File: src/rtl/bmp_pkg.sv
// Shared definitions for the BMP pixel engine: mode codes, luma weights,
// FSM states and row stride/padding derivation.
package bmp_pkg;

  localparam logic [1:0] MODE_GRAY   = 2'd0;
  localparam logic [1:0] MODE_INVERT = 2'd1;
  localparam logic [1:0] MODE_THRESH = 2'd2;
  localparam logic [1:0] MODE_COPY   = 2'd3;

  localparam int unsigned LUMA_W_B = 29;
  localparam int unsigned LUMA_W_G = 150;
  localparam int unsigned LUMA_W_R = 77;

  typedef enum logic [2:0] {
    ST_IDLE,
    ST_HDR,
    ST_PIX_RD,
    ST_PIX_CALC,
    ST_PIX_WR,
    ST_PAD_WR,
    ST_DONE
  } state_t;

  function automatic int calc_stride(input int img_width);
    return ((3 * img_width + 3) / 4) * 4;
  endfunction

  function automatic int calc_pad(input int img_width);
    return calc_stride(img_width) - 3 * img_width;
  endfunction

endpackage

File: src/rtl/bmp_pixel_engine_if.sv
// Byte-wide ROM read port and RAM write port between the engine and the BMP memories.
interface bmp_pixel_engine_if #(
  parameter int BYTE_WIDTH = 8,
  parameter int ADDR_WIDTH = 20
) ();

  logic [BYTE_WIDTH-1:0] ROM_Q;
  logic                  ROM_valid;
  logic [ADDR_WIDTH-1:0] ROM_addr;
  logic                  RAM_valid;
  logic [BYTE_WIDTH-1:0] RAM_D;
  logic [ADDR_WIDTH-1:0] RAM_addr;

  modport master (
    input  ROM_Q,
    output ROM_valid, ROM_addr, RAM_valid, RAM_D, RAM_addr
  );

  modport slave (
    output ROM_Q,
    input  ROM_valid, ROM_addr, RAM_valid, RAM_D, RAM_addr
  );

endinterface

File: src/rtl/bmp_pixel_alu.sv
// Combinational per-pixel transform: gray, invert, threshold or copy of one BGR triple.
module bmp_pixel_alu
  import bmp_pkg::*;
(
  input  logic [7:0] b,
  input  logic [7:0] g,
  input  logic [7:0] r,
  input  logic [1:0] mode,
  input  logic [7:0] threshold,
  output logic [7:0] o0,
  output logic [7:0] o1,
  output logic [7:0] o2
);

  logic [16:0] sum;
  logic [7:0]  luma;
  logic [7:0]  bin;

  always_comb begin
    // weights total 256, so the top byte of the sum never exceeds 255
    sum  = 17'(LUMA_W_B) * 17'(b) + 17'(LUMA_W_G) * 17'(g) + 17'(LUMA_W_R) * 17'(r);
    luma = 8'(sum >> 8);
    bin  = (luma >= threshold) ? 8'hFF : 8'h00;
    o0   = b;
    o1   = g;
    o2   = r;
    unique case (mode)
      MODE_GRAY:   begin o0 = luma;     o1 = luma;     o2 = luma;     end
      MODE_INVERT: begin o0 = ~b;       o1 = ~g;       o2 = ~r;       end
      MODE_THRESH: begin o0 = bin;      o1 = bin;      o2 = bin;      end
      default:     begin o0 = b;        o1 = g;        o2 = r;        end
    endcase
  end

endmodule

File: src/rtl/bmp_pixel_engine.sv
// Streams a 24-bit BMP from ROM to RAM: header copied, pixels transformed, row padding zeroed.
//  state    | meaning
//  IDLE     | wait for in_valid, latch mode/threshold
//  HDR      | pipelined header copy, RAM write lags ROM read by one byte
//  PIX_RD   | read B, G, R of one pixel
//  PIX_CALC | capture R, register transformed bytes
//  PIX_WR   | write three transformed bytes
//  PAD_WR   | write zero padding at end of row
//  DONE     | done high until in_valid drops
module bmp_pixel_engine
  import bmp_pkg::*;
#(
  parameter int BYTE_WIDTH  = 8,
  parameter int ADDR_WIDTH  = 20,
  parameter int HEADER_SIZE = 54,
  parameter int IMG_WIDTH   = 512,
  parameter int IMG_HEIGHT  = 512
) (
  input  logic       clk,
  input  logic       rst_n,
  input  logic       in_valid,
  input  logic [1:0] mode,
  input  logic [7:0] threshold,
  output logic       done,
  bmp_pixel_engine_if.master mem
);

  localparam int PAD   = calc_pad(IMG_WIDTH);
  localparam int COL_W = $clog2(IMG_WIDTH + 1);
  localparam int ROW_W = $clog2(IMG_HEIGHT + 1);
  localparam logic [ADDR_WIDTH-1:0] HDR_END = ADDR_WIDTH'(HEADER_SIZE);

  state_t                state, state_nxt;
  logic [ADDR_WIDTH-1:0] ptr, ptr_nxt;
  logic [1:0]            k, k_nxt;
  logic [COL_W-1:0]      col, col_nxt;
  logic [ROW_W-1:0]      row, row_nxt;
  logic [1:0]            mode_q, mode_nxt;
  logic [7:0]            thr_q, thr_nxt;
  logic [BYTE_WIDTH-1:0] b_q, b_nxt, g_q, g_nxt;
  logic [BYTE_WIDTH-1:0] o0_q, o0_nxt, o1_q, o1_nxt, o2_q, o2_nxt;
  logic [7:0]            alu_o0, alu_o1, alu_o2;

  bmp_pixel_alu u_alu (
    .b         (b_q),
    .g         (g_q),
    .r         (mem.ROM_Q),
    .mode      (mode_q),
    .threshold (thr_q),
    .o0        (alu_o0),
    .o1        (alu_o1),
    .o2        (alu_o2)
  );

  always_ff @(posedge clk) begin
    if (!rst_n) begin
      state  <= ST_IDLE;
      ptr    <= '0;
      k      <= '0;
      col    <= '0;
      row    <= '0;
      mode_q <= '0;
      thr_q  <= '0;
      b_q    <= '0;
      g_q    <= '0;
      o0_q   <= '0;
      o1_q   <= '0;
      o2_q   <= '0;
    end else begin
      state  <= state_nxt;
      ptr    <= ptr_nxt;
      k      <= k_nxt;
      col    <= col_nxt;
      row    <= row_nxt;
      mode_q <= mode_nxt;
      thr_q  <= thr_nxt;
      b_q    <= b_nxt;
      g_q    <= g_nxt;
      o0_q   <= o0_nxt;
      o1_q   <= o1_nxt;
      o2_q   <= o2_nxt;
    end
  end

  always_comb begin
    state_nxt     = state;
    ptr_nxt       = ptr;
    k_nxt         = k;
    col_nxt       = col;
    row_nxt       = row;
    mode_nxt      = mode_q;
    thr_nxt       = thr_q;
    b_nxt         = b_q;
    g_nxt         = g_q;
    o0_nxt        = o0_q;
    o1_nxt        = o1_q;
    o2_nxt        = o2_q;
    mem.ROM_valid = 1'b0;
    mem.ROM_addr  = '0;
    mem.RAM_valid = 1'b0;
    mem.RAM_D     = '0;
    mem.RAM_addr  = '0;
    done          = 1'b0;
    unique case (state)
      ST_IDLE: begin
        if (in_valid) begin
          mode_nxt  = mode;
          thr_nxt   = threshold;
          ptr_nxt   = '0;
          k_nxt     = '0;
          col_nxt   = COL_W'(IMG_WIDTH - 1);
          row_nxt   = ROW_W'(IMG_HEIGHT - 1);
          state_nxt = ST_HDR;
        end
      end
      ST_HDR: begin
        mem.ROM_valid = (ptr != HDR_END);
        mem.ROM_addr  = ptr;
        if (ptr != '0) begin
          mem.RAM_valid = 1'b1;
          mem.RAM_addr  = ptr - ADDR_WIDTH'(1);
          mem.RAM_D     = mem.ROM_Q;
        end
        // ptr is left at HEADER_SIZE, the first pixel byte
        if (ptr == HDR_END) state_nxt = ST_PIX_RD;
        else                ptr_nxt   = ptr + ADDR_WIDTH'(1);
      end
      ST_PIX_RD: begin
        mem.ROM_valid = 1'b1;
        mem.ROM_addr  = ptr + ADDR_WIDTH'(k);
        if (k == 2'd1) b_nxt = mem.ROM_Q;
        if (k == 2'd2) begin
          g_nxt     = mem.ROM_Q;
          k_nxt     = '0;
          state_nxt = ST_PIX_CALC;
        end else begin
          k_nxt = k + 2'd1;
        end
      end
      ST_PIX_CALC: begin
        o0_nxt    = alu_o0;
        o1_nxt    = alu_o1;
        o2_nxt    = alu_o2;
        state_nxt = ST_PIX_WR;
      end
      ST_PIX_WR: begin
        mem.RAM_valid = 1'b1;
        mem.RAM_addr  = ptr + ADDR_WIDTH'(k);
        case (k)
          2'd0:    mem.RAM_D = o0_q;
          2'd1:    mem.RAM_D = o1_q;
          default: mem.RAM_D = o2_q;
        endcase
        if (k == 2'd2) begin
          k_nxt   = '0;
          ptr_nxt = ptr + ADDR_WIDTH'(3);
          if (col != '0) begin
            col_nxt   = col - COL_W'(1);
            state_nxt = ST_PIX_RD;
          end else begin
            col_nxt = COL_W'(IMG_WIDTH - 1);
            if (PAD > 0)        state_nxt = ST_PAD_WR;
            else if (row == '0) state_nxt = ST_DONE;
            else begin
              row_nxt   = row - ROW_W'(1);
              state_nxt = ST_PIX_RD;
            end
          end
        end else begin
          k_nxt = k + 2'd1;
        end
      end
      ST_PAD_WR: begin
        mem.RAM_valid = 1'b1;
        mem.RAM_addr  = ptr + ADDR_WIDTH'(k);
        if (k == 2'(PAD - 1)) begin
          k_nxt   = '0;
          ptr_nxt = ptr + ADDR_WIDTH'(PAD);
          if (row == '0) state_nxt = ST_DONE;
          else begin
            row_nxt   = row - ROW_W'(1);
            state_nxt = ST_PIX_RD;
          end
        end else begin
          k_nxt = k + 2'd1;
        end
      end
      ST_DONE: begin
        done = 1'b1;
        if (!in_valid) state_nxt = ST_IDLE;
      end
      default: state_nxt = ST_IDLE;
    endcase
  end

endmodule

File: src/flat_wrapper.sv
// flat-port wrapper written by rule: the top's interface ports become plain ports
module bmp_pixel_engine_flat import bmp_pkg::*;
#(
  parameter int BYTE_WIDTH  = 8,
  parameter int ADDR_WIDTH  = 20,
  parameter int HEADER_SIZE = 54,
  parameter int IMG_WIDTH   = 512,
  parameter int IMG_HEIGHT  = 512
)
  (clk, rst_n, in_valid, mode, threshold, done, mem_ROM_Q, mem_ROM_valid, mem_ROM_addr, mem_RAM_valid, mem_RAM_D, mem_RAM_addr);
  bmp_pixel_engine_if #(.BYTE_WIDTH(BYTE_WIDTH), .ADDR_WIDTH(ADDR_WIDTH)) mem_i ();
  input  logic clk;
  input  logic rst_n;
  input  logic in_valid;
  input  logic [1:0] mode;
  input  logic [7:0] threshold;
  output logic done;
  input wire logic [$bits(mem_i.ROM_Q)-1:0] mem_ROM_Q;
  output wire logic [$bits(mem_i.ROM_valid)-1:0] mem_ROM_valid;
  output wire logic [$bits(mem_i.ROM_addr)-1:0] mem_ROM_addr;
  output wire logic [$bits(mem_i.RAM_valid)-1:0] mem_RAM_valid;
  output wire logic [$bits(mem_i.RAM_D)-1:0] mem_RAM_D;
  output wire logic [$bits(mem_i.RAM_addr)-1:0] mem_RAM_addr;
  assign mem_i.ROM_Q = mem_ROM_Q;
  assign mem_ROM_valid = mem_i.ROM_valid;
  assign mem_ROM_addr = mem_i.ROM_addr;
  assign mem_RAM_valid = mem_i.RAM_valid;
  assign mem_RAM_D = mem_i.RAM_D;
  assign mem_RAM_addr = mem_i.RAM_addr;
  bmp_pixel_engine #(.BYTE_WIDTH(BYTE_WIDTH), .ADDR_WIDTH(ADDR_WIDTH), .HEADER_SIZE(HEADER_SIZE), .IMG_WIDTH(IMG_WIDTH), .IMG_HEIGHT(IMG_HEIGHT)) u_core (.clk(clk), .rst_n(rst_n), .in_valid(in_valid), .mode(mode), .threshold(threshold), .done(done), .mem(mem_i));
endmodule
File: config.mk
export PLATFORM = ihp-sg13g2
export DESIGN_NAME = bmp_pixel_engine_flat
export DESIGN_NICKNAME = d
export VERILOG_FILES = /design/src/rtl/bmp_pkg.sv /design/src/rtl/bmp_pixel_engine_if.sv /design/src/rtl/bmp_pixel_alu.sv /design/src/rtl/bmp_pixel_engine.sv /design/src/flat_wrapper.sv
export SDC_FILE = /design/constraint.sdc
export NUM_CORES = 1
export LEC_CHECK = 0
export BUFFER_PORTS_ARGS = -buffer_cell sg13g2_buf_1
export CAP_MARGIN = 25
export CORE_MARGIN = 20
export CORE_UTILIZATION = 47
export DETAILED_ROUTE_END_ITERATION = 6
export HOLD_SLACK_MARGIN = 0.1
export PLACE_DENSITY_LB_ADDON = 0.05
export SYNTH_ARGS = -nofsm -noshare
export SYNTH_HDL_FRONTEND = slang
export SYNTH_SLANG_ARGS = --single-unit
File: constraint.sdc
create_clock -name clk -period 3.9 [get_ports clk]
set_clock_uncertainty 0.2 [all_clocks]
set_input_delay 0.39 -clock clk [delete_from_list [all_inputs] [get_ports clk]]
set_output_delay 0.39 -clock clk [all_outputs]
set_load 0.05 [all_outputs]
* Word-level counts from Yosys, hierarchy flattened
Index checks and enable logic that the tools add are counted.
** Operators by class
- Multiply operators :: 3
- Reduce and logical (&&, ||, !) cells :: 20
- Bitwise logic cells :: 3
- Multiplexer cells :: 40
- Equal/unequal tests :: 21
- Add/subtract/negate cells :: 9
- Order comparisons :: 1
** Operator list (number)
- 2-to-1 mux 20 bit :: 4
- one-hot mux 20 bit (2 select lines) :: 2
- one-hot mux 8 bit (3 select lines) :: 3
- 2-to-1 mux 10 bit :: 7
- one-hot mux 20 bit (3 select lines) :: 1
- one-hot mux 8 bit (2 select lines) :: 2
- multiplier 7 x 8 -> 15 bit (first input constant) :: 2
- one-hot mux 10 bit (3 select lines) :: 1
- 2-to-1 mux 3 bit :: 8
- NOT 8 bit :: 3
- one-hot mux 3 bit (7 select lines) :: 1
- adder 20 x 1 -> 20 bit (second input constant) :: 1
- adder 20 x 2 -> 20 bit :: 1
- adder 20 x 2 -> 20 bit (second input constant) :: 1
- == test 20 x 6 -> 1 bit (second input constant) :: 1
- inequality test 20 x 6 -> 1 bit (second input constant) :: 1
- one-hot mux 10 bit (2 select lines) :: 1
- nonzero test 20 bit :: 1
- subtractor 10 x 1 -> 10 bit (second input constant) :: 2
- subtractor 20 x 1 -> 20 bit (second input constant) :: 1
- adder 13 x 16 -> 16 bit :: 1
- adder 16 x 15 -> 16 bit :: 1
- 2-to-1 mux 8 bit :: 2
- multiplier 5 x 8 -> 13 bit (first input constant) :: 1
- other kinds (25) :: 48
** Word-level totals
- Bits of input ports :: 21
- Logic and storage cells :: 109
- Output and inout bits :: 51
- Bits in registers :: 95

* Depth between registers and ports, before layout
Gate-level depths: netlist of run 1.
- Word-level depth :: 6
- Gate-level depth with buffers :: 30
- Gate-level depth less buffers :: 21

* Modules after synthesis
Synthesis of run 1 repeated with hierarchy kept, for this count alone.
** Second synthesis, totals
- Cell total of the unflattened synthesis :: 2082
- Area total of the unflattened synthesis :: 24594.0 um^2
** By module, submodules not included
- bmp_pixel_alu :: area each 12318.8 um^2, cells each 1215, times used 1, seq. area each 0.0 um^2
- bmp_pixel_engine :: area each 12275.2 um^2, cells each 867, times used 1, seq. area each 4653.9 um^2

* Least setup slack after synthesis of run 1
No wires, ideal clock.
- Path kind :: reg2reg
- Start point :: reg u_core.g_q[5]
- End point :: reg u_core.o1_q[0]
- Stages on the path, launching flop included :: 29
- Setup time :: 0.122 ns
- Data required time :: 3.578 ns
- Data arrival time :: 3.597 ns
- Path slack :: -0.020 ns
- Cell sequence :: dfrbpq_1 -> buf_16 -> xnor2_1 -> mux2_2 -> buf_8 -> and3_1 -> nor4_2 -> xnor2_1 -> or4_1 -> buf_2 -> a21o_1 -> buf_2 -> and4_1 -> nor4_1 -> xor2_1 -> nand3_1 -> buf_1 -> nand2_1 -> nand3b_1 -> a21oi_2 -> or4_1 -> buf_1 -> a21oi_1 -> nor4_2 -> a221oi_1 -> nor4_2 -> a21oi_2 -> buf_8 -> a21oi_2
** On the way
- Word-level cells in the longest chain between the ends :: 6
** Ends and longest elaborated chain
- start, declared :: line bmp_pixel_engine.sv:40 : logic [BYTE_WIDTH-1:0] b_q, b_nxt, g_q, g_nxt;
- start signal, assigned :: line bmp_pixel_engine.sv:78 : g_q <= g_nxt;
- multiplier 7 x 8 -> 15 bit (*) :: line bmp_pixel_alu.sv:21 : sum = 17'(LUMA_W_B) * 17'(b) + 17'(LUMA_W_G) * 17'(g) + 17'(LUMA_W_R) * 17'(r);
- adder 13 x 16 -> 16 bit (*) :: line bmp_pixel_alu.sv:21
- adder 16 x 15 -> 16 bit (*) :: line bmp_pixel_alu.sv:21
- >= comparator 8 bit :: line bmp_pixel_alu.sv:23 : bin = (luma >= threshold) ? 8'hFF : 8'h00;
- 2-to-1 mux 8 bit :: line bmp_pixel_alu.sv:23
- one-hot mux 8 bit (3 select lines) (*) :: line bmp_pixel_alu.sv:27 : unique case (mode)
- end signal, assigned :: line bmp_pixel_engine.sv:80 : o1_q <= o1_nxt;
- end, declared :: line bmp_pixel_engine.sv:41 : logic [BYTE_WIDTH-1:0] o0_q, o0_nxt, o1_q, o1_nxt, o2_q, o2_nxt;
Mark *: on every way between the ends. The rest lies on a longest branch, timed or not.
A chain may end at the register's enable or synchronous reset.

* Worst setup path after layout of run 1
- Start point :: reg u_core.g_q[5]
- End point :: reg u_core.o1_q[5]
** On the way
- Word-level cells in the longest chain between the ends :: 6
- Elaborated cells between the ends (all ways) :: 7
- Those cells by class :: 2 x add/sub; 1 x mul; 1 x order compare; 2 x mux; 1 x bitwise
** Ends and longest elaborated chain (line)
- multiplier 7 x 8 -> 15 bit :: bmp_pixel_alu.sv:21
- adder 13 x 16 -> 16 bit :: bmp_pixel_alu.sv:21
- adder 16 x 15 -> 16 bit :: bmp_pixel_alu.sv:21
- >= comparator 8 bit :: bmp_pixel_alu.sv:23
- 2-to-1 mux 8 bit :: bmp_pixel_alu.sv:23
- one-hot mux 8 bit (3 select lines) (*) :: bmp_pixel_alu.sv:27
Marks and branches as above.

==> summary.md, run 1 <==
| Metric | Value |
|---|---|
| Result of the run | `finished with violations` |
| Violated checks | `max-fanout violations, negative setup slack` |
| Category of the worst setup path capture point | `register` |
| Number of design-rule violations left by the first detailed-router iteration | `808` |
| HPWL after detailed placement | `42100 um` |
| Netlist area before placement | `22300 um2` |
| Start of the worst register-to-register path | `u_core.g_q[5]` |
| Starting utilization of the core area | `48.4%` |
| Total negative slack for setup checks | `-1880 ps` |
| Power Total | `4.91 mW` |
| Number of different library cells in the post-synthesis netlist | `40` |
| Cell area after placement | `25100 um2` |
| Count of antenna diodes in the layout | `0` |
| Worst path most repeated cell | `sg13g2_buf_1` |
| Area enclosed by the die boundary | `66400 um2` |
| CTS sink count | `95` |
| Layout area overhead | `20.4%` |
| Number of cells in the finished layout apart from fillers | `2375` |
| Clock-pin slew on the worst setup and hold paths | `30 ps` |
| Max capacitance violation total | `0` |
| DRC violation count after routing | `0` |
| Highest-delay cell along the critical path | `sg13g2_dfrbpq_2` |
| Average detailed-routed wire length per instance | `22.0 um` |
| Total non-filler cell area in the finished layout | `26800 um2` |
| Pre-CTS setup slack | `-260 ps` |
| Final Max Tran Viols | `0` |
| Count of endpoints failing setup in the final report | `24` |
| Warnings from Yosys | `1` |
| Clk Latency, worst-skew pair | `310 ps` |
| Peak clock frequency supported by timing | `0.248 GHz` |
| Final critical-path required period | `4020 ps` |
| Number of cell rows | `56` |
| Hold Crit Start | `u_core.row[3]` |
| Hold_ws | `118 ps` |
| # H-tree levels | `4` |
| Unrepaired setup endpoints after global routing | `true` |
| Maximum number of pins on one net before global-route repair | `17` |
| Via count of the first global-routing pass | `13577` |
| Worst hold path class | `register to register` |
| Max incr delay on CP | `230 ps` |
| Vias/cell | `5.88` |
| Cts bufs inserted | `17` |
| Terminating pin of the worst hold path | `u_core.row[3]` |
| Pins over their fanout limit | `1` |
| Die Span Y | `258 um` |
| Crit path required time | `3890 ps` |
| Routed via count | `13965` |
| Routability congestion estimate | `0.521` |
| Setup ws final | `-124 ps` |
| Total routing usage reported by global routing | `10.5%` |
| Nets | `2397` |
| Die Wd | `258 um` |
| Nature of the critical path startpoint | `register` |
| Length in cells of the worst reg-to-reg path | `28` |
| Synth Instances | `1890` |
| Count of buffers inserted at the top-level ports | `71` |
| Max-Slew Margin vs Limit | `82.8%` |
| Total of flip-flops plus latches after synthesis | `95` |
| Utilization of the core after routing | `58.3%` |
| Clock tree from TritonCTS | `built` |
| Standard cell core area | `46000 um2` |
| Fraction of the yosys area taken by sequential cells | `20.9%` |
| Hold path depth | `2` |
| Global-route wire length before repair | `84000 um` |
| Endpoint of the worst register-to-register path | `u_core.o1_q[5]` |
| Worst vdd rail ir drop | `5.61 mV` |
| Buffer depth of the longest clock path | `2` |
| Leak | `1290 nW` |
| Critical path data arrival time | `4010 ps` |
| Final cycle utilization of the critical path | `103%` |
| Final ANT Viol Nets | `0` |
| Reg2Reg Setup Slack | `-120 ps` |
| Pwr Density | `183 nW/um2` |
| Worst-path maximum fanout | `8` |
| Hold Violations, Final | `0` |
| Clock root buffer master | `sg13g2_buf_8` |
| Num ports | `72` |
| Tap cell count | `0` |
| Pre-antenna DRT Iters | `5` |
| Cells after DPL | `2277` |
| Slew at the pin with the worst max-slew slack | `432 ps` |
| Post-Syn Area per Cell | `11.8 um2` |
| Initial antenna violation count | `0` |
| Startpoint-to-endpoint class of the critical path | `register to register` |
| Total routed wirelength | `52200 um` |
| Total congestion overflow after global routing | `0` |
| Share of post-route cells with drive strength above 1 | `6.86%` |
| Fillers | `2800` |
| Dominant synthesized flop cell | `sg13g2_dfrbpq_1` |
[synth_stat cells (all sizes together) (34+ instances only)]
cell type	instances	area, um2
buf	238	2000
nor2	203	1480
a21oi	186	1760
o21ai	167	1520
nand2	166	1210
xnor2	160	2320
dfrbpq	95	4650
inv	89	492
and2	66	599
a22oi	61	662
a221oi	49	711
nand3	45	408
nor3	44	406
xor2	44	639
or2	39	354
mux2	36	655
nand2b	34	308
[worst max-delay path: cells and delay by family, from the launching register on]
kind            cells  cell delay [ps]
buf+inv             8              870
flops               1              230
compound gates      4              470
xor+xnor            5              810
simple gates       11             1350
[cell usage in the layout, fill, tap and decap left out, types with 5 or more instances in the layout]
cell type and n:
sg13g2_buf_4 7, sg13g2_nor3_1 41, sg13g2_or2_1 39, sg13g2_a221oi_1 49, sg13g2_nor2b_1 32, sg13g2_and4_1 9, sg13g2_a21oi_1 161, sg13g2_buf_16 16
sg13g2_mux2_1 35, sg13g2_nor2_1 194, sg13g2_or3_1 8, sg13g2_dlygate4sd3_1 8, sg13g2_buf_1 521, sg13g2_dfrbpq_2 5, sg13g2_o21ai_1 167, sg13g2_or4_1 11
sg13g2_nand4_1 24, sg13g2_and3_1 15, sg13g2_nand2_1 163, sg13g2_a21oi_2 25, sg13g2_nor2_2 9, sg13g2_nand3_1 45, sg13g2_tiehi 95, sg13g2_nand2b_1 34
sg13g2_nand3b_1 11, sg13g2_a22oi_1 61, sg13g2_buf_8 17, sg13g2_nor4_1 10, sg13g2_inv_1 86, sg13g2_xor2_1 44, sg13g2_xnor2_1 160, sg13g2_a21o_1 31
sg13g2_buf_2 59, sg13g2_dfrbpq_1 90, sg13g2_and2_1 65, sg13g2_nor4_2 11
[worst max path at each step]
stage | end | startpoint
final | u_core.o1_q[5] | u_core.g_q[5]
after detailed placement | u_core.o0_q[0] | mem_ROM_Q[3]
after floorplan | u_core.o1_q[0] | u_core.g_q[5]
after global placement | u_core.o0_q[5] | mem_ROM_Q[3]
after global routing | u_core.o2_q[7] | u_core.g_q[4]
after CTS | u_core.o0_q[0] | u_core.g_q[4]
[area by class of cell]
cell class | instances | area [um2] | share of cell area [%]
tie | 95 | 689 | 2.57
clock buffer | 17 | 749 | 2.79
multi-input combinational | 1467 | 15300 | 57.0
inverter | 89 | 495 | 1.85
timing repair buffer | 611 | 4930 | 18.4
clock inverter | 1 | 5.44 | 0.0203
sequential | 95 | 4660 | 17.4
[where the power goes]
group          internal [mW]  total [mW]  switching, mW
Clock                  0.615       0.944          0.328
Sequential              1.53        1.61         0.0849
Combinational          0.942        2.36           1.41
Total                   3.08        4.91           1.83
[registers in the layout (all words and copies together), names as in the netlist]
signal	flops
u_core.o1_q	8
u_core.state	3
u_core.o0_q	8
u_core.row	10
u_core.b_q	8
u_core.k	2
u_core.o2_q	8
u_core.thr_q	8
u_core.ptr	20
u_core.mode_q	2
u_core.col	10
u_core.g_q	8
[what timing repair did]
item	4_1_cts	5_1_grt
setup buffers	56	18
endpoints found under the setup margin	24	28
pin swaps	67	39
hold endpoints to repair	2	6
gates resized for setup	42	15
hold buffers	2	6
[cell families (layout without fill, tap and decap cells)]
| family | after synthesis | count (layout) | share of synthesized area, % |
|---|---|---|---|
| AO/OA/AOI/OAI | 494 | 494 | 22.6 |
| XOR/XNOR | 204 | 204 | 13.3 |
| buffers and inverters | 327 | 718 | 11.2 |
| flip-flops | 95 | 95 | 20.9 |
| multiplexers | 39 | 39 | 3.45 |
| other | 1 | 95 | 0.0326 |
| AND/OR/NAND/NOR | 730 | 730 | 28.6 |
[routing by layer]
| metal | global-route usage, % | wire [um] | up-vias |
|---|---|---|---|
| Metal1 | - | - | 7325 |
| Metal2 | 26.7 | 27700 | 6256 |
| Metal3 | 16.0 | 22100 | 384 |
| Metal4 | 0.223 | 2420 | 0 |
| Metal5 | 0 | 0 | - |
No activity file was read; power rests on OpenSTA's default activity.
==> run 2, diff against run 1 <==
--- a/config.mk
+++ b/config.mk
@@ -12,6 +12,7 @@
 export DETAILED_ROUTE_END_ITERATION = 6
 export HOLD_SLACK_MARGIN = 0.1
 export PLACE_DENSITY_LB_ADDON = 0.05
+export REMOVE_ABC_BUFFERS = 1
 export SYNTH_ARGS = -nofsm -noshare
 export SYNTH_HDL_FRONTEND = slang
 export SYNTH_SLANG_ARGS = --single-unit
==> run 2 against run 1 <==
Against the previous run: the flow still finishes with violations (max-fanout violations, negative setup slack); global-route usage is 0.067 points lower; combinational power is 6% lower; via count is 2.3% lower; cell count is 1.9% lower; maximum frequency is 2.1% lower; non-clock buffer count is 46 lower; register-to-register slack worse by 90 ps; first-iteration DRC count is 13% lower; core utilization is 1.2 points lower; setup slack worse by 87 ps; critical endpoint is now u_core.o1_q[1].
==> summary.md, run 2 (synthesis gave the netlist of run 1 again) <==
| Metric | Value |
|---|---|
| Clk Latency, worst-skew pair | `310 ps` |
| Vias/cell | `5.86` |
| CTS sink count | `95` |
| Layout area overhead | `17.9%` |
| # H-tree levels | `4` |
| Slew at the pin with the worst max-slew slack | `432 ps` |
| Violated checks | `max-fanout violations, negative setup slack` |
| Power Total | `4.79 mW` |
| Total routing usage reported by global routing | `10.4%` |
| Critical path data arrival time | `4090 ps` |
| Hold path depth | `2` |
| Max capacitance violation total | `0` |
| Routed via count | `13646` |
| Largest registers | `u_core.ptr (20), u_core.col (10), u_core.row (10)` |
| Final Max Tran Viols | `0` |
| Clock root buffer master | `sg13g2_buf_8` |
| Worst vdd rail ir drop | `6.16 mV` |
| Initial antenna violation count | `0` |
| Share of post-route cells with drive strength above 1 | `5.71%` |
| Total length of routed Metal3 wires | `22000 um` |
| Final ANT Viol Nets | `0` |
| Global-route wire length before repair | `83400 um` |
| Detailed-routed wire length on Metal4 | `2230 um` |
| Most frequent cells in the layout | `sg13g2_buf_1, sg13g2_nor2_1, sg13g2_o21ai_1` |
| Reg2Reg Setup Slack | `-210 ps` |
| Result of the run | `finished with violations` |
| Count of buffers inserted at the top-level ports | `71` |
| Worst-path maximum fanout | `8` |
| HPWL after detailed placement | `42100 um` |
| WL Metal2 | `27700 um` |
| Count of endpoints failing setup in the final report | `24` |
| Total negative slack for setup checks | `-4620 ps` |
| Nature of the critical path startpoint | `register` |
| Clock tree from TritonCTS | `built` |
| Leak | `1330 nW` |
| Peak clock frequency supported by timing | `0.243 GHz` |
| Final cycle utilization of the critical path | `105%` |
| Hold Violations, Final | `0` |
| Area enclosed by the die boundary | `66400 um2` |
| Count of antenna diodes in the layout | `0` |
| Total congestion overflow after global routing | `0` |
| Utilization of the core after routing | `57.1%` |
| Clock-pin slew on the worst setup and hold paths | `30 ps` |
| Max-Slew Margin vs Limit | `82.8%` |
| Length in cells of the worst reg-to-reg path | `27` |
| Final critical-path required period | `4110 ps` |
| Cts bufs inserted | `17` |
| Critical path startpoint | `u_core.g_q[4]` |
| Die Wd | `258 um` |
| DRC violation count after routing | `0` |
| Pre-antenna DRT Iters | `4` |
| Crit path required time | `3870 ps` |
| Total routed wirelength | `51900 um` |
| Commonest non-fill, non-tap cell in the layout | `sg13g2_buf_1` |
| Setup ws final | `-211 ps` |
| Total non-filler cell area in the finished layout | `26300 um2` |
| Pwr Density | `182 nW/um2` |
| Average detailed-routed wire length per instance | `22.3 um` |
| Maximum number of pins on one net before global-route repair | `17` |
| Start of the worst register-to-register path | `u_core.g_q[4]` |
| Hold_ws | `117 ps` |
| Cell area after placement | `25000 um2` |
| Via count of the first global-routing pass | `13334` |
| Critical Path Sink | `u_core.o1_q[1]` |
| Endpoint of the worst register-to-register path | `u_core.o1_q[1]` |
| Startpoint-to-endpoint class of the critical path | `register to register` |
| Category of the worst setup path capture point | `register` |
| Number of design-rule violations left by the first detailed-router iteration | `707` |
| Unrepaired setup endpoints after global routing | `true` |
| Routability congestion estimate | `0.508` |
| Starting utilization of the core area | `48.4%` |
| Standard cell core area | `46000 um2` |
| Num ports | `72` |
| Number of flip-flops under the largest register name | `20` |
| Nets | `2351` |
| Die Span Y | `258 um` |
| Pins over their fanout limit | `1` |
| Largest Register | `u_core.ptr` |
| Worst hold path class | `register to register` |
| Tap cell count | `0` |
| Highest metal layer with signal wires | `Metal4` |
| Buffer depth of the longest clock path | `2` |
| Number of cell rows | `56` |
==> run 2: cell type report <==
cell class	count	area, um2
fill	2786	19700
multi-input combinational	1467	15200
sequential	95	4660
timing repair buffer	565	4450
clock buffer	17	749
tie	95	689
inverter	89	494
clock inverter	1	5.44
==> run 2: per-stage QoR <==
step / cells / setup WS [ps]
4_1_cts: 2321 / -64.5
2_1_floorplan: 1746 / -418
5_1_grt: 2329 / -528
3_5_place_dp: 2266 / -279
3_3_place_gp: 2266 / -151
6_report: 2329 / -211
==> run 2: worst max-delay path: stages, from the launching register on <==
cell and delay [ps]:
sg13g2_dfrbpq_2 220, sg13g2_buf_2 90, sg13g2_nand3b_1 160, sg13g2_mux2_2 220, sg13g2_nor4_2 170, sg13g2_nor4_2 90
sg13g2_xnor2_1 160, sg13g2_buf_1 100, sg13g2_buf_1 70, sg13g2_or4_1 260, sg13g2_buf_1 90, sg13g2_nand4_1 40
sg13g2_nand4_1 140, sg13g2_nor4_2 140, sg13g2_buf_2 120, sg13g2_xor2_1 130, sg13g2_nand3_1 140, sg13g2_buf_1 110
sg13g2_a221oi_1 140, sg13g2_a21o_1 120, sg13g2_or4_1 130, sg13g2_a21oi_2 80, sg13g2_nor4_2 160, sg13g2_a221oi_1 80
sg13g2_nor4_2 250, sg13g2_a21oi_2 160, sg13g2_buf_8 130, sg13g2_a21oi_2 60
==> run 2: what timing repair did <==
action / 4_1_cts / 5_1_grt
gates resized for setup: 25 / 12
setup endpoints to repair: 24 / 30
gates cloned: 0 / 0
pin swaps: 42 / 30
setup buffers: 34 / 11
hold endpoints to repair: 3 / 0
hold buffers: 3 / 0
==> run 2: worst min path at each step <==
stage	from	to	slack (ps)
floorplan	u_core.row[9]	u_core.row[9]	50
global placement	u_core.col[9]	u_core.col[9]	60
detailed placement	u_core.col[9]	u_core.col[9]	60
CTS	mode[1]	u_core.mode_q[1]	100
global route	mode[1]	u_core.mode_q[1]	120
finish	u_core.col[6]	u_core.col[6]	120
==> run 2: where the power goes <==
| group | switching [mW] | total, mW | internal (mW) |
|---|---|---|---|
| clock network | 0.334 | 0.950 | 0.616 |
| registers | 0.0846 | 1.61 | 1.53 |
| logic | 1.36 | 2.23 | 0.865 |
| total | 1.78 | 4.79 | 3.01 |
==> run 2: per-layer routing <==
layer   track usage [%]  up-vias
Metal1                -     7224
Metal2             26.5     6117
Metal5                0        -
Metal4            0.420        0
Metal3             15.8      305
